--- src/rtl/mem_access_ctrl_if.sv ---
// Request/response and memory-strobe bundle between the CPU MEM stage and mem_access_ctrl.
// The slave modport is the controller's view; master is the CPU/memory side.
interface mem_access_ctrl_if #(
    parameter int ADDR_WIDTH = 7,
    parameter int DATA_WIDTH = 32
);
    logic                  reqValid;
    logic                  reqReady;
    logic                  reqWrite;
    logic [1:0]            reqSize;
    logic                  reqSigned;
    logic [31:0]           reqAddr;
    logic [DATA_WIDTH-1:0] reqWData;
    logic                  respValid;
    logic [DATA_WIDTH-1:0] respRData;
    logic                  respError;
    logic [ADDR_WIDTH-1:0] memAddress;
    logic [DATA_WIDTH-1:0] memWriteData;
    logic                  memTrigWrite;
    logic                  memTrigRead;
    logic [DATA_WIDTH-1:0] memReadData;

    modport slave (
        input  reqValid, reqWrite, reqSize, reqSigned, reqAddr, reqWData, memReadData,
        output reqReady, respValid, respRData, respError,
        output memAddress, memWriteData, memTrigWrite, memTrigRead
    );

    modport master (
        output reqValid, reqWrite, reqSize, reqSigned, reqAddr, reqWData, memReadData,
        input  reqReady, respValid, respRData, respError,
        input  memAddress, memWriteData, memTrigWrite, memTrigRead
    );
endinterface

--- src/rtl/mem_access_ctrl.sv ---
// Load/store sequencer for the word-addressed strobe memory: RMW for sub-word stores, big-endian lanes.
// Define MEM_CTRL_MISALIGN_TRAP_EN to report misaligned half/word accesses as errors instead of aligning them.
module mem_access_ctrl #(
    parameter int ADDR_WIDTH = 7,
    parameter int DATA_WIDTH = 32,
    parameter int READ_LAT   = 1
) (
    input  logic            clk,
    input  logic            reset,
    mem_access_ctrl_if.slave bus
);

    typedef enum logic [2:0] {IDLE, RD, MERGE, WR, RESP} ctrlState_t;

    ctrlState_t            state;
    ctrlState_t            stateNext;
    logic [2:0]            rdCnt;
    logic                  rdLast;
    logic                  handshake;
    logic                  reqErr;
    logic [1:0]            alignedOff;
    logic                  wrReg;
    logic [1:0]            sizeReg;
    logic                  sgnReg;
    logic [1:0]            offReg;
    logic [DATA_WIDTH-1:0] wdataReg;
    logic [DATA_WIDTH-1:0] rdWord;
    logic                  reqReadyC;
    logic                  respValidC;
    logic                  trigReadC;
    logic                  trigWriteC;

    // Big-endian lane pick: byte offset 0 is bits [31:24].
    function automatic logic [31:0] extractLoad(input logic [31:0] word, input logic [1:0] size,
                                                input logic sgn, input logic [1:0] off);
        logic signed [7:0]  b;
        logic signed [15:0] h;
        logic [31:0]        r;
        b = word[(3 - int'(off)) * 8 +: 8];
        h = off[1] ? word[15:0] : word[31:16];
        case (size)
            2'b00:   r = sgn ? 32'(b) : {24'h0, b};
            2'b01:   r = sgn ? 32'(h) : {16'h0, h};
            default: r = word;
        endcase
        return r;
    endfunction

    function automatic logic [31:0] mergeStore(input logic [31:0] word, input logic [31:0] wdata,
                                               input logic [1:0] size, input logic [1:0] off);
        logic [31:0] r;
        r = word;
        case (size)
            2'b00: r[(3 - int'(off)) * 8 +: 8] = wdata[7:0];
            2'b01: begin
                if (off[1]) r[15:0]  = wdata[15:0];
                else        r[31:16] = wdata[15:0];
            end
            default: r = wdata;
        endcase
        return r;
    endfunction

    assign handshake = bus.reqValid && (state == IDLE);
    assign rdLast    = (rdCnt == 3'(READ_LAT - 1));

`ifdef MEM_CTRL_MISALIGN_TRAP_EN
    logic misAligned;
    assign misAligned = ((bus.reqSize == 2'b01) && bus.reqAddr[0]) ||
                        ((bus.reqSize == 2'b10) && (bus.reqAddr[1:0] != 2'b00));
    assign reqErr     = (bus.reqSize == 2'b11) || (|bus.reqAddr[31:ADDR_WIDTH+2]) || misAligned;
    assign alignedOff = bus.reqAddr[1:0];
`else
    assign reqErr     = (bus.reqSize == 2'b11) || (|bus.reqAddr[31:ADDR_WIDTH+2]);
    assign alignedOff = (bus.reqSize == 2'b01) ? {bus.reqAddr[1], 1'b0} :
                        (bus.reqSize == 2'b10) ? 2'b00 : bus.reqAddr[1:0];
`endif

    always_ff @(posedge clk or posedge reset) begin
        if (reset) state <= IDLE;
        else       state <= stateNext;
    end

    always_comb begin
        stateNext  = state;
        reqReadyC  = 1'b0;
        respValidC = 1'b0;
        trigReadC  = 1'b0;
        trigWriteC = 1'b0;
        case (state)
            IDLE: begin
                reqReadyC = 1'b1;
                if (handshake) begin
                    if (reqErr)                                     stateNext = RESP;
                    else if (bus.reqWrite && bus.reqSize == 2'b10) stateNext = WR;
                    else                                            stateNext = RD;
                end
            end
            RD: begin
                trigReadC = 1'b1;
                if (rdLast) stateNext = wrReg ? MERGE : RESP;
            end
            MERGE: stateNext = WR;
            WR: begin
                trigWriteC = 1'b1;
                stateNext  = RESP;
            end
            RESP: begin
                respValidC = 1'b1;
                stateNext  = IDLE;
            end
            default: stateNext = IDLE;
        endcase
    end

    assign bus.reqReady     = reqReadyC;
    assign bus.respValid    = respValidC;
    assign bus.memTrigRead  = trigReadC;
    assign bus.memTrigWrite = trigWriteC;

    // Request fields are only consumed after a handshake, so they carry no reset.
    always_ff @(posedge clk) begin
        if (handshake) begin
            sizeReg  <= bus.reqSize;
            sgnReg   <= bus.reqSigned;
            offReg   <= alignedOff;
            wdataReg <= bus.reqWData;
        end
        if (state == RD && rdLast) rdWord <= bus.memReadData;
    end

    always_ff @(posedge clk or posedge reset) begin
        if (reset) begin
            wrReg            <= 1'b0;
            rdCnt            <= '0;
            bus.memAddress   <= '0;
            bus.memWriteData <= '0;
            bus.respRData    <= '0;
            bus.respError    <= 1'b0;
        end else begin
            case (state)
                IDLE: begin
                    rdCnt <= '0;
                    if (handshake) begin
                        wrReg         <= bus.reqWrite;
                        bus.respRData <= '0;
                        bus.respError <= reqErr;
                        if (!reqErr) begin
                            bus.memAddress <= bus.reqAddr[ADDR_WIDTH+1:2];
                            if (bus.reqWrite && bus.reqSize == 2'b10) bus.memWriteData <= bus.reqWData;
                        end
                    end
                end
                RD: begin
                    rdCnt <= rdCnt + 3'd1;
                    if (rdLast && !wrReg)
                        bus.respRData <= extractLoad(bus.memReadData, sizeReg, sgnReg, offReg);
                end
                MERGE: bus.memWriteData <= mergeStore(rdWord, wdataReg, sizeReg, offReg);
                default: ;
            endcase
        end
    end

endmodule

--- src/flat_wrapper.sv ---
// flat-port wrapper written by rule: the top's interface ports become plain ports
module mem_access_ctrl_flat 
#(
    parameter int ADDR_WIDTH = 7,
    parameter int DATA_WIDTH = 32,
    parameter int READ_LAT   = 1
)
  (clk, reset, bus_reqValid, bus_reqWrite, bus_reqSize, bus_reqSigned, bus_reqAddr, bus_reqWData, bus_memReadData, bus_reqReady, bus_respValid, bus_respRData, bus_respError, bus_memAddress, bus_memWriteData, bus_memTrigWrite, bus_memTrigRead);
  mem_access_ctrl_if #(.ADDR_WIDTH(ADDR_WIDTH), .DATA_WIDTH(DATA_WIDTH)) bus_i ();
  input  logic clk;
  input  logic reset;
  input wire logic [$bits(bus_i.reqValid)-1:0] bus_reqValid;
  input wire logic [$bits(bus_i.reqWrite)-1:0] bus_reqWrite;
  input wire logic [$bits(bus_i.reqSize)-1:0] bus_reqSize;
  input wire logic [$bits(bus_i.reqSigned)-1:0] bus_reqSigned;
  input wire logic [$bits(bus_i.reqAddr)-1:0] bus_reqAddr;
  input wire logic [$bits(bus_i.reqWData)-1:0] bus_reqWData;
  input wire logic [$bits(bus_i.memReadData)-1:0] bus_memReadData;
  output wire logic [$bits(bus_i.reqReady)-1:0] bus_reqReady;
  output wire logic [$bits(bus_i.respValid)-1:0] bus_respValid;
  output wire logic [$bits(bus_i.respRData)-1:0] bus_respRData;
  output wire logic [$bits(bus_i.respError)-1:0] bus_respError;
  output wire logic [$bits(bus_i.memAddress)-1:0] bus_memAddress;
  output wire logic [$bits(bus_i.memWriteData)-1:0] bus_memWriteData;
  output wire logic [$bits(bus_i.memTrigWrite)-1:0] bus_memTrigWrite;
  output wire logic [$bits(bus_i.memTrigRead)-1:0] bus_memTrigRead;
  assign bus_i.reqValid = bus_reqValid;
  assign bus_i.reqWrite = bus_reqWrite;
  assign bus_i.reqSize = bus_reqSize;
  assign bus_i.reqSigned = bus_reqSigned;
  assign bus_i.reqAddr = bus_reqAddr;
  assign bus_i.reqWData = bus_reqWData;
  assign bus_i.memReadData = bus_memReadData;
  assign bus_reqReady = bus_i.reqReady;
  assign bus_respValid = bus_i.respValid;
  assign bus_respRData = bus_i.respRData;
  assign bus_respError = bus_i.respError;
  assign bus_memAddress = bus_i.memAddress;
  assign bus_memWriteData = bus_i.memWriteData;
  assign bus_memTrigWrite = bus_i.memTrigWrite;
  assign bus_memTrigRead = bus_i.memTrigRead;
  mem_access_ctrl #(.ADDR_WIDTH(ADDR_WIDTH), .DATA_WIDTH(DATA_WIDTH), .READ_LAT(READ_LAT)) u_core (.clk(clk), .reset(reset), .bus(bus_i));
endmodule
--- config.mk ---
export PLATFORM = asap7
export DESIGN_NAME = mem_access_ctrl_flat
export DESIGN_NICKNAME = d
export VERILOG_FILES = /design/src/rtl/mem_access_ctrl_if.sv /design/src/rtl/mem_access_ctrl.sv /design/src/flat_wrapper.sv
export SDC_FILE = /design/constraint.sdc
export NUM_CORES = 1
export LEC_CHECK = 0
export ABC_AREA = 0
export BUFFER_PORTS_ARGS = -buffer_cell BUFx2_ASAP7_75t_R
export CORE_ASPECT_RATIO = 1.5
export CORE_UTILIZATION = 54
export CORNER = TC
export DETAILED_ROUTE_END_ITERATION = 10
export PLACE_DENSITY = 0.9
export SYNTH_ARGS = -nofsm -noshare
export SYNTH_HDL_FRONTEND = slang
export SYNTH_SLANG_ARGS = --single-unit
--- constraint.sdc ---
# times in ps, capacitances in fF
create_clock -name clk -period 551 [get_ports clk]
set_input_delay 55.1 -clock clk [delete_from_list [all_inputs] [get_ports clk]]
set_output_delay 55.1 -clock clk [all_outputs]
set_load 2 [all_outputs]
--- asap7_excerpts/config.mk ---
# Excerpt of asap7/config.mk
# A value set with ?= is a default, which the design's own settings replace.
export DONT_USE_CELLS          = *x1p*_ASAP7* *xp*_ASAP7*
export DONT_USE_CELLS          += SDF* ICG*
export PLACE_DENSITY ?= 0.60
export MIN_ROUTING_LAYER       ?= M2
export MIN_CLK_ROUTING_LAYER   ?= M4
export MAX_ROUTING_LAYER       ?= M7
--- asap7_excerpts/tech.lef ---
# Excerpt of asap7/lef/asap7_tech_1x_201209.lef
LAYER M2
  TYPE ROUTING ;
  DIRECTION HORIZONTAL ;
  WIDTH 0.018 ;
  PITCH 0.045 0.036 ;
END M2
LAYER M3
  TYPE ROUTING ;
  DIRECTION VERTICAL ;
  PITCH 0.036 ;
  WIDTH 0.018 ;
END M3
LAYER M4
  TYPE ROUTING ;
  DIRECTION HORIZONTAL ;
  PITCH 0.048 ;
  WIDTH 0.024 ;
END M4
LAYER M5
  TYPE ROUTING ;
  DIRECTION VERTICAL ;
  PITCH 0.048 ;
  WIDTH 0.024 ;
END M5
LAYER M6
  TYPE ROUTING ;
  DIRECTION HORIZONTAL ;
  PITCH 0.064 ;
  WIDTH 0.032 ;
END M6
LAYER M7
  TYPE ROUTING ;
  DIRECTION VERTICAL ;
  PITCH 0.064 ;
  WIDTH 0.032 ;
  TYPE ROUTING ;
  DIRECTION VERTICAL ;
END M7
# Excerpt of asap7/lef/asap7sc7p5t_28_R_1x_220121a.lef
SITE asap7sc7p5t
  CLASS CORE ;
  SIZE 0.054 BY 0.270 ;
END asap7sc7p5t
--- asap7_excerpts/setRC.tcl ---
# Excerpt of asap7/setRC.tcl
# Resistance in kohm and capacitance in fF, per um of wire. Final timing uses extracted values instead.
set_layer_rc -layer M2 -resistance 4.62311E-02 -capacitance 1.84542E-01
set_layer_rc -layer M3 -resistance 3.63251E-02 -capacitance 1.53955E-01
set_layer_rc -layer M4 -resistance 2.03083E-02 -capacitance 1.89434E-01
set_layer_rc -layer M5 -resistance 1.93005E-02 -capacitance 1.71593E-01
set_layer_rc -layer M6 -resistance 1.18619E-02 -capacitance 1.76146E-01
set_layer_rc -layer M7 -resistance 1.25311E-02 -capacitance 1.47030E-01
set_wire_rc -signal -resistance 3.23151E-02 -capacitance 1.73323E-01
set_wire_rc -clock -resistance 5.13971E-02 -capacitance 1.44549E-01
--- asap7_excerpts/cells.lib ---
/* An excerpt, not the whole library; the values are those that the flow read. Cells: for some kinds
   of gate, the type with the most total area after synthesis of the first run. It also covers part
   of the worst setup path after layout of the first run. Some of that path's arcs have their delay
   table, with only the index points near the path's slews and loads. Where several tables fit an
   arc's edges, the slowest sets its delay; tables that set no delay on this path are left out.
   Further tables are examples, with their first few index points only. Units and nominal
   conditions, the same in each file, are given once. Everything else is left out. */
/* asap7/lib/NLDM/asap7sc7p5t_AO_RVT_TT_nldm_211120.lib.gz */
library (asap7sc7p5t_AO_RVT_TT_nldm_211120) {
  delay_model : table_lookup;
  capacitive_load_unit (1,ff);
  leakage_power_unit : "1pW";
  time_unit : "1ps";
  voltage_unit : "1V";
  input_threshold_pct_fall : 50;
  input_threshold_pct_rise : 50;
  nom_temperature : 25;
  nom_voltage : 0.7;
  output_threshold_pct_fall : 50;
  output_threshold_pct_rise : 50;
  slew_lower_threshold_pct_fall : 10;
  slew_lower_threshold_pct_rise : 10;
  slew_upper_threshold_pct_fall : 90;
  slew_upper_threshold_pct_rise : 90;
  operating_conditions (PVT_0P7V_25C) {
    process : 1;
    temperature : 25;
    voltage : 0.7;
  }
  lu_table_template (delay_template_7x7_x1) {
    variable_1 : input_net_transition;
    variable_2 : total_output_net_capacitance;
  }
  cell (AO21x1_ASAP7_75t_R) {
    area : 0.08748;
    leakage_power () {
      value : 121.333;
    }
    pin (Y) {
      direction : output;
      function : "(A1 * A2) + (B)";
    }
    pin (A1) {
      direction : input;
      capacitance : 0.556025;
    }
    pin (A2) {
      direction : input;
      capacitance : 0.57002;
    }
    pin (B) {
      direction : input;
      capacitance : 0.570737;
    }
  }
  cell (AO221x1_ASAP7_75t_R) {
    area : 0.1458;
    pin (Y) {
      direction : output;
      function : "(A1 * A2) + (B1 * B2) + (C)";
      timing () {
        related_pin : "A2";
        timing_sense : positive_unate;
        timing_type : combinational;
        when : "(A1 * !B1 * !B2 * !C)";
        cell_rise (delay_template_7x7_x1) {
          index_1 ("160, 320");
          index_2 ("0.72, 1.44");
          values ( \
            "51.9029, 55.8934", \
            "66.6519, 70.9884" \
          );
        }
      }
    }
    pin (A1) {
      direction : input;
      capacitance : 0.47191;
    }
    pin (A2) {
      direction : input;
      capacitance : 0.437606;
    }
    pin (B1) {
      direction : input;
      capacitance : 0.517836;
    }
    pin (B2) {
      direction : input;
      capacitance : 0.484954;
    }
    pin (C) {
      direction : input;
      capacitance : 0.481658;
    }
  }
  cell (AO32x1_ASAP7_75t_R) {
    area : 0.11664;
    pin (Y) {
      direction : output;
      function : "(A1 * A2 * A3) + (B1 * B2)";
      timing () {
        related_pin : "B2";
        timing_sense : positive_unate;
        timing_type : combinational;
        when : "(A1 * A2 * !A3 * B1)";
        cell_rise (delay_template_7x7_x1) {
          index_1 ("40, 80, 160");
          index_2 ("11.52, 23.04");
          values ( \
            "75.7383, 121.17", \
            "82.3312, 127.814", \
            "91.602, 137.29" \
          );
        }
      }
    }
    pin (A1) {
      direction : input;
      capacitance : 0.502399;
    }
    pin (A2) {
      direction : input;
      capacitance : 0.416872;
    }
    pin (A3) {
      direction : input;
      capacitance : 0.465327;
    }
    pin (B1) {
      direction : input;
      capacitance : 0.443051;
    }
    pin (B2) {
      direction : input;
      capacitance : 0.401133;
    }
  }
}
/* asap7/lib/NLDM/asap7sc7p5t_OA_RVT_TT_nldm_211120.lib.gz */
library (asap7sc7p5t_OA_RVT_TT_nldm_211120) {
  cell (OA211x2_ASAP7_75t_R) {
    area : 0.11664;
    leakage_power () {
      value : 158.446;
    }
    pin (Y) {
      direction : output;
      function : "(A1 * B * C) + (A2 * B * C)";
    }
    pin (A1) {
      direction : input;
      capacitance : 0.488092;
    }
    pin (A2) {
      direction : input;
      capacitance : 0.516908;
    }
    pin (B) {
      direction : input;
      capacitance : 0.393812;
    }
    pin (C) {
      direction : input;
      capacitance : 0.404454;
    }
  }
}
/* asap7/lib/NLDM/asap7sc7p5t_SEQ_RVT_TT_nldm_220123.lib */
library (asap7sc7p5t_SEQ_RVT_TT_nldm_220123) {
  lu_table_template (delay_template_7x7) {
    variable_1 : input_net_transition;
    variable_2 : total_output_net_capacitance;
  }
  power_lut_template (passive_power_template_7x1) {
    variable_1 : input_transition_time;
  }
  cell (DFFASRHQNx1_ASAP7_75t_R) {
    area : 0.37908;
    leakage_power () {
      value : 288.555;
    }
    pin (QN) {
      direction : output;
      function : "IQN";
      timing () {
        related_pin : "CLK";
        timing_sense : non_unate;
        timing_type : rising_edge;
        cell_fall (delay_template_7x7) {
          index_1 ("10, 20");
          index_2 ("2.88, 5.76, 11.52, 23.04");
          values ( \
            "68.9454, 82.3745, 103.994, 142.767", \
            "72.3062, 85.7377, 107.359, 146.133" \
          );
        }
      }
    }
    pin (CLK) {
      direction : input;
      capacitance : 0.462899;
      internal_power () {
        when : "(!D * !RESETN * !SETN * !QN)";
        rise_power (passive_power_template_7x1) {
          index_1 ("5, 10, 20");
          values ( \
            "0.267014, 0.264108, 0.259228" \
          );
        }
      }
    }
    pin (D) {
      direction : input;
      capacitance : 0.561679;
    }
    pin (RESETN) {
      direction : input;
      capacitance : 0.73979;
    }
    pin (SETN) {
      direction : input;
      capacitance : 1.07945;
    }
    ff (IQN,IQNN) {
      clear : "!SETN";
      clocked_on : "CLK";
      next_state : "!D";
      preset : "!RESETN";
    }
  }
}
/* asap7/lib/NLDM/asap7sc7p5t_SIMPLE_RVT_TT_nldm_211120.lib.gz */
library (asap7sc7p5t_SIMPLE_RVT_TT_nldm_211120) {
  lu_table_template (delay_template_7x7_x1) {
    variable_1 : input_net_transition;
    variable_2 : total_output_net_capacitance;
  }
  cell (NAND3x1_ASAP7_75t_R) {
    area : 0.16038;
    pin (Y) {
      direction : output;
      function : "(!A) + (!B) + (!C)";
      timing () {
        related_pin : "A";
        timing_sense : negative_unate;
        timing_type : combinational;
        cell_rise (delay_template_7x7_x1) {
          index_1 ("40, 80, 160");
          index_2 ("1.44, 2.88");
          values ( \
            "24.0707, 31.2752", \
            "32.7135, 42.4809", \
            "45.3909, 58.5854" \
          );
        }
      }
    }
    pin (A) {
      direction : input;
      capacitance : 1.29358;
    }
    pin (B) {
      direction : input;
      capacitance : 1.26033;
    }
    pin (C) {
      direction : input;
      capacitance : 1.208;
    }
  }
  cell (OR3x1_ASAP7_75t_R) {
    area : 0.08748;
    pin (Y) {
      direction : output;
      function : "(A) + (B) + (C)";
      timing () {
        related_pin : "C";
        timing_sense : positive_unate;
        timing_type : combinational;
        cell_rise (delay_template_7x7_x1) {
          index_1 ("10, 20, 40");
          index_2 ("11.52, 23.04");
          values ( \
            "59.279, 104.677", \
            "62.4006, 107.812", \
            "67.0239, 112.446" \
          );
        }
      }
    }
    pin (A) {
      direction : input;
      capacitance : 0.591509;
    }
    pin (B) {
      direction : input;
      capacitance : 0.553062;
    }
    pin (C) {
      direction : input;
      capacitance : 0.553348;
    }
  }
}
**Cells and area after synthesis of the first run, for the excerpt's cell types**

Cells by type:

| cell type | count | total area (um^2) |
|---|---|---|
| DFFASRHQNx1 | 79 | 29.947 |
| AO21x1 | 137 | 11.985 |
| OA211x2 | 48 | 5.599 |
| AO221x1 | 21 | 3.062 |
| OR3x1 | 17 | 1.487 |
| AO32x1 | 4 | 0.467 |
| NAND3x1 | 1 | 0.160 |
| types not in the excerpt (29) | 568 | 64.633 |
| total | 875 | 117.340 |

**Cell delays on the worst setup path of the routed design of the first run**

With extracted wires. A load is pins plus wire; the timer also models wire resistance, so a delay can differ from the table's value at that load.

- Kind: register to register
- Clock arrival at the launching flip-flop: 84.8 ps

Arc by arc:

| cell type | timing arc | transitions | input wire delay (ps) | input transition (ps) | fanout | load (fF) | cell delay (ps) | output arrival (ps) |
|---|---|---|---|---|---|---|---|---|
| DFFASRHQNx1 | CLK -> QN | rise -> fall | 0.0 | 14.8 | 8 | 7.35 | 89.7 | 174.5 |
| NAND3x1 | A -> Y | fall -> rise | 0.7 | 69.1 | 3 | 2.25 | 35.4 | 210.7 |
| OR3x1 | C -> Y | rise -> rise | 0.2 | 38.7 | 19 | 16.66 | 85.2 | 296.0 |
| AO32x1 | B2 -> Y | rise -> rise | 1.5 | 157.5 | 28 | 16.86 | 107.1 | 404.6 |
| AO221x1 | A2 -> Y | rise -> rise | 10.3 | 168.0 | 1 | 0.86 | 53.4 | 468.3 |

- Arrival: 468.4 ps
- Data required time: 615.0 ps
- Setup slack: 146.6 ps

==> results.md, run 1 <==
- Detailed-placement wirelength estimate: ~2.1 mm
- Die width: approximately 14 um
- GPL Wtd Cong: 0.551
- Detailed-route via count: 9492
- CP startpoint kind: flop
- WP data required: ~620 ps
- Layout cell share with drive strength beyond 1: a little under two fifths
- Fillcell total: 1056
- Max Transition Viols Final: 0
- Seq cells post-synth: 148
- DR iter-0 viols: around 310
- Pwr dens: 8680 mW/mm2
- Avg Cell Area, Syn: 0.134 um2
- Antenna Diode Count: 0
- Drt wl/cell: 2.17 um
- Clock latency on the worst-skew pair: 85 ps
- Hold Vio Cnt, Final: 0
- # setup viols final: 0
- Placeable Area: around 210 um2
- Crit Path Class: flop to flop
- Initial Util: 54.9%
- DRT antenna net count: 0
- Critical Path End Type: flop
- Post-synth top area share: 25.5%
- First-pass GRT wire length: 4.34 mm
- I/O Pins: roughly 180
- Postcts setup bufs: 0
- Total grt overflow: 0
- Max-cap violations: 0
- Register area share after synthesis: a little over two fifths
- Crit share post-route: 73.4%
- Synth Cell Area: 117 um2
- Critical-path top delay cell: AO32x1
- Via density: 7.25
- Most common cell after layout, fill and taps aside: BUFx2
- Top cells by area, synth: DFFASRHQNx1 26%, DFFHQNx1 17%, AO21x1 10%
- Critical path cell sequence: NAND3x1 -> OR3x1 -> AO32x1 -> AO221x1
- Cell taking the most area after synthesis: DFFASRHQNx1
- Least-Margin Pin Slew: 260 ps
- Slew HR: 18.6%
- DR DRC count: 0
- Vias in the first global route: 8635
- Maximum level of the CTS H-tree: 4
- Total track usage: between 10% and 20%
- Die area: 281 um2
- FMAX: 2.47 GHz
- Clock transition at path regs: 15 ps
- Synth warnings: 1
- Rows: 66
- Most frequent cells in the layout: 249 x BUFx2, 137 x AO21x1, 96 x INVx1
- Clock sink total: 148
- Arrival time of the worst setup path: 468 ps
- Layout Nets: 1267
- Die height: 20.1 um
- CP peak stage delay: 107 ps
- Max clock buf depth: 2
- Outcome: complete, no violations
- Cells after synthesis: 875
- Hold crit path type: primary input to flop
- Leakage: 122 nW
- Synth unique cells: 36
- Layout area overhead: 23.5%
- Critical path peak fanout: 28
- TritonCTS clock tree: done
- Clock Skew: 5.48 ps
- Worst vdd ir: 2.90 mV
- Post-cts sizing count: 0
- CTS root buffer: BUFx4
- Min Clock Period, post-route: 404 ps
- TNS Setup: 0 ps
- Port buffer count: 178
- Utilization after layout: between 60 and 70%
- Initial DRT Pass Iterations: 4
- WL final: 2.84 mm
- Cts bufs inserted: 17
- Pin count of the biggest net entering global routing: 90
- Hold buffers post-CTS: 66
- RSZ-0062 raised after global routing: false
## worst paths after layout
path / from / endpoint / slack (ps) / depth (start not counted)
max in group asynchronous: reset / u_core.bus.memWriteData[4]$_DFFE_PP0P_ / 407 / 3
setup reg to reg: u_core.rdCnt[0]$_DFFE_PP0P_ / u_core.bus.respRData[19]$_DFFE_PP0P_ / 147 / 4
setup / recovery: u_core.rdCnt[0]$_DFFE_PP0P_ / u_core.bus.respRData[19]$_DFFE_PP0P_ / 147 / 4
hold / removal: bus_reqWrite / u_core.wrReg$_DFFE_PP0P_ / 5 / 4
hold reg to reg: u_core.bus.respRData[14]$_DFFE_PP0P_ / u_core.bus.respRData[14]$_DFFE_PP0P_ / 58 / 1
min in group asynchronous: reset / u_core.bus.memWriteData[26]$_DFFE_PP0P_ / 9 / 2
## cell usage after synthesis
cell and count:
OR4x1 7, AO22x1 13, DFFASRHQNx1 79, INVx1 97, AO21x2 22, AO211x2 1, DFFHQNx1 69, BUFx3 5
NAND2x2 1, AO32x1 4, OA21x2 29, NOR2x1 57, XNOR2x2 1, NAND2x1 51, AND3x1 32, INVx2 1
BUFx2 58, OA222x2 15, AND2x2 26, OA31x2 1, TIEHIx1 1, AND2x4 1, AOI22x1 13, BUFx6f 3
AO221x1 21, OR3x1 17, AO21x1 137, OR5x1 3, OR2x2 11, OAI21x1 22, BUFx4f 3, NAND3x1 1
AOI21x1 17, OAI22x1 4, AOI211x1 4, OA211x2 48
## metrics by stage
stage                     instances  instance area [um2]  hold slack [ps]  setup slack, ps  total power, mW
after global routing           1309                  145             1.47              133             1.29
after global placement         1207                  133             56.9              164            0.884
final                          1309                  145             4.84              147             1.26
after floorplan                 953                  121             55.1              239            0.827
after CTS                      1305                  145            0.146              151             1.25
after detailed placement       1207                  133             58.8              153            0.888
## cell type report
class                   instances  area, um2  share of cell area, %
repair buffers                261       19.3                   13.3
tie cells                      79       3.46                   2.38
inverters                      98       4.33                   2.99
clock buffers                  24       5.74                   3.96
well taps                     132       3.85                   2.66
clock inverters                 8      0.642                  0.443
flip-flops and latches        148       50.1                   34.6
multi-input cells             559       57.5                   39.7
## metal layers
layer	wire length (um)	vias to the layer above	GRT usage [%]
M2	852	4965	24.5
M3	1500	813	26.1
M7	0	-	0
M6	0	0	0
M5	150	0	4.87
M1	-	3570	-
M4	338	144	3.50
## cell families (layout without fill, tap and decap cells)
group / Yosys count / after routing / synth area share, %
compound gates: 351 / 351 / 33.1
simple gates: 207 / 207 / 15.8
buf+inv: 167 / 391 / 8.31
flops: 148 / 148 / 42.7
other cells: 1 / 79 / 0.0373
xor+xnor: 1 / 1 / 0.137
## report_power, final
part / total (mW) / switching [mW] / internal (mW) / leakage, nW
clock: 0.359 / 0.130 / 0.228 / 9.53
combinational: 0.488 / 0.249 / 0.239 / 83.6
sequential: 0.411 / 0.0628 / 0.348 / 29.3
total: 1.26 / 0.442 / 0.815 / 122
## critical path, delay by kind of cell, from the launching register on
kind             cells  cell delay [ps]
AO/OA/AOI/OAI        2              160
AND/OR/NAND/NOR      2              121
flip-flops           1               90
## state kept, by name (all words and copies together), names as in the netlist, 2 cells and up
signal                   cells
u_core.bus.memWriteData     32
u_core.bus.respRData        32
u_core.rdWord               32
u_core.wdataReg             32
u_core.bus.memAddress        7
u_core.rdCnt                 3
u_core.state                 3
u_core.offReg                2
u_core.sizeReg               2
Note: power is estimated with default switching activity, not from simulation.
==> inputs of run 2 (changes only) <==
--- a/config.mk
+++ b/config.mk
@@ -5,10 +5,10 @@
 export SDC_FILE = /design/constraint.sdc
 export NUM_CORES = 1
 export LEC_CHECK = 0
-export ABC_AREA = 0
+export ABC_AREA = 1
 export BUFFER_PORTS_ARGS = -buffer_cell BUFx2_ASAP7_75t_R
 export CORE_ASPECT_RATIO = 1.5
-export CORE_UTILIZATION = 54
+export CORE_UTILIZATION = 52
 export CORNER = TC
 export DETAILED_ROUTE_END_ITERATION = 10
 export PLACE_DENSITY = 0.9
==> constraint.sdc (replaced) <==
# times in ps, capacitances in fF
create_clock -name clk -period 345 [get_ports clk]
set_input_delay 34.5 -clock clk [delete_from_list [all_inputs] [get_ports clk]]
set_output_delay 34.5 -clock clk [all_outputs]
set_load 2 [all_outputs]
==> run 2 against run 1 <==
- hold slack improved by 0.10 ps
- combinational power rose to 2.8 times the previous value
- clock skew is 0.48 ps higher
==> results.md, run 2 <==
- Outcome: complete, no violations
- Post-synth ARST share: 53.4%
- Port buffer count: around 180
- M2 Wirelength: 1.08 mm
- Seq cells post-synth: about 150
- Vias in the first global route: around 10000
- Initial DRT Pass Iterations: 3
- Antenna Diode Count: 0
- TritonCTS clock tree: done
- # setup viols final: 0
- Tot Pwr: 2.59 mW
- Synth Cell Area: 141 um2
- DRT antenna net count: 0
- CTS root buffer: BUFx4
- Total track usage: between 10% and 20%
- Worst setup margin: 11.3 ps
- Max clock buf depth: 2
- Worst R2R Start: u_core.state[0]$_DFFE_PP0P_
- Cts bufs inserted: 17
- Post-Route Hold Slack: 4.94 ps
- Crit Path Class: flop to flop
- Synth unique cells: 33
- Synth warnings: 1
- RSZ-0062 raised after global routing: false
- Pin count of the biggest net entering global routing: 80
- Leakage: 135 nW
- Clock sink total: 148
- R2R depth: 7
- Routed length on M4: between 300 and 400 um
- Max-cap violations: 0
- Critical Path End Type: flop
- M2 GRT Util: 24.7%
- Total grt overflow: 0
- Pre-CTS setup slack: -6.91 ps
- Area occupied by multi-input gates: 77.7 um2
- Layout area overhead: 24.2%
- HP Start: bus_reqSize[0]
- WL final: roughly 3.4 mm
- Most frequent cells in the layout: 313 x BUFx2, 177 x NOR2x1, 136 x INVx1
- M3 wire length: ~1.8 mm
- GR peak layer: M3
- Detailed-route via count: approximately 11000
- CP peak stage delay: roughly 73 ps
- Critical path cell sequence: AND3x2 -> INVx2 -> OAI21x1 -> NOR2x2 -> INVx8 -> NAND2x1 -> OAI21x1
- M4 Usage GRT: roughly 2.8%
- Via density: 6.72
- Layout Nets: 1591
- Least-Margin Pin Slew: 156 ps
- Critical-path top delay cell: DFFASRHQNx1
- Post-synth top area share: 21.3%
- Crit path buf inv count: 2
- Clock transition at path regs: 15 ps
- Max Transition Viols Final: 0
- Critical path peak fanout: 25
- Placeable Area: around 270 um2
- Post-synth top cells: 177 x NOR2x1, 138 x INVx1, 108 x AOI21x1, 108 x NAND2x1, 80 x AO21x1
- WP data required: 408 ps
- Register area share after synthesis: 35.6%
- Die area: 342 um2
- WHS Path Cells: 4
- Worst vdd ir: 5.57 mV
- I/O Pins: 179
- Hold crit path type: primary input to flop
- Min Clock Period, post-route: between 300 and 400 ps
- Most common cell after layout, fill and taps aside: BUFx2
- FMAX: 3.00 GHz
- Clock Skew: 5.96 ps
- DR DRC count: 0
- First-pass GRT wire length: 5.31 mm
- GPL Wtd Cong: slightly below 0.6
- Arrival time of the worst setup path: 396 ps
- Cell taking the most area after synthesis: DFFASRHQNx1
- Kind of cell adding the most delay to the critical path: simple AND/OR/NAND/NOR gates
- Most used cell, CP: OAI21x1
- DR iter-0 viols: 234
- Slew HR: 51.4%
- Post-synth top flop: DFFASRHQNx1
- Detailed-placement wirelength estimate: around 2.5 mm
- GRT M3 Usage: 27.5%
- Die width: 15.4 um
- Drt wl/cell: 2.04 um
- Layout cell share with drive strength beyond 1: between 30% and 40%
- Top cells by area, synth: DFFASRHQNx1 21%, DFFHQNx1 14%, NOR2x1 11%
- Fillcell total: approximately 1300
- Sequential cell area: 50.1 um2
- CP startpoint kind: flop
- Hold Vio Cnt, Final: 0
- Cells after synthesis: around 1100
- Die height: 22.1 um
- Avg Cell Area, Syn: 0.126 um2
- Crit share post-route: 96.7%
- Utilization after layout: 65.3%
- Clock latency on the worst-skew pair: 85 ps
- Worst path depth: 7
- Rows: 74
- Initial Util: 52.6%
- Maximum level of the CTS H-tree: 4
- Count leader, synth: NOR2x1
- Pwr dens: ~15000 mW/mm2
- Launch point of the worst path: u_core.state[0]$_DFFE_PP0P_
[run 2: changes by cell type after synthesis, moves of 32 or more]
cell / before / now
NOR2x1: 57 / 177
AOI21x1: 17 / 108
AO21x1: 137 / 80
NAND2x1: 51 / 108
OAI21x1: 22 / 70
OA211x2: 48 / 1
INVx1: 97 / 138
AOI211x1: 4 / 36
[run 2: cells by family after synthesis]
| family | Yosys count | share of synthesized area, % |
|---|---|---|
| simple gates | 365 | 23.9 |
| xor+xnor | 2 | 0.228 |
| compound gates | 376 | 31.1 |
| buf+inv | 221 | 9.11 |
| other cells | 1 | 0.0311 |
| flops | 148 | 35.6 |
[run 2: final cells by class]
class                   instances  area share (%)
repair buffers                353            15.5
multi-input cells             743            44.5
tie cells                      79            1.98
clock buffers                  27            2.75
flip-flops and latches        148            28.7
inverters                     146            3.86
clock inverters                 5           0.242
well taps                     148            2.47
[run 2: path summary, 6_finish.rpt]
| check | slack [ps] | endpoint |
|---|---|---|
| worst max register to register | 11 | u_core.bus.respRData[27]$_DFFE_PP0P_ |
| max in group asynchronous | 272 | u_core.bus.respRData[10]$_DFFE_PP0P_ |
| min in group asynchronous | 15 | u_core.bus.memWriteData[7]$_DFFE_PP0P_ |
| worst min-delay path | 5 | u_core.sizeReg[0]$_DFFE_PP_ |
| worst min register to register | 58 | u_core.bus.respRData[1]$_DFFE_PP0P_ |
| worst max-delay path | 11 | u_core.bus.respRData[27]$_DFFE_PP0P_ |
[run 2: worst min-delay path, cell delays in order]
cell	delay, ps
BUFx2	20
INVx1	12
NOR2x1	15
AO21x1	20
[run 2: repair_timing]
item / in CTS / in global routing
hold endpoints to repair: 216 / 5
endpoints found under the setup margin: 11 / 12
resized for setup: 1 / 0
pin swaps: 0 / 1
hold buffers: 127 / 5
setup buffers: 0 / 4
[run 2: metrics by stage]
stage	setup TNS, ps	area (um2)	instances
floorplan	0	144	1191
global placement	-2.45	159	1481
detailed placement	-41.4	159	1481
CTS	0	174	1640
global route	0	175	1649
finish	0	175	1649
[run 2: power by group]
| part | total [mW] | internal, mW | switching [mW] | leakage (nW) |
|---|---|---|---|---|
| Sequential | 0.746 | 0.648 | 0.0983 | 28.2 |
| Combinational | 1.36 | 0.489 | 0.868 | 98.9 |
| Clock | 0.484 | 0.286 | 0.199 | 7.46 |
[run 2: metal layers]
| layer | vias up | part of all wire [%] |
|---|---|---|
| M1 | 4270 | - |
| M6 | 0 | 0 |
| M3 | 776 | 55 |
| M2 | 5926 | 32 |
| M5 | 0 | 4.0 |
| M7 | - | 0 |
| M4 | 117 | 9.0 |
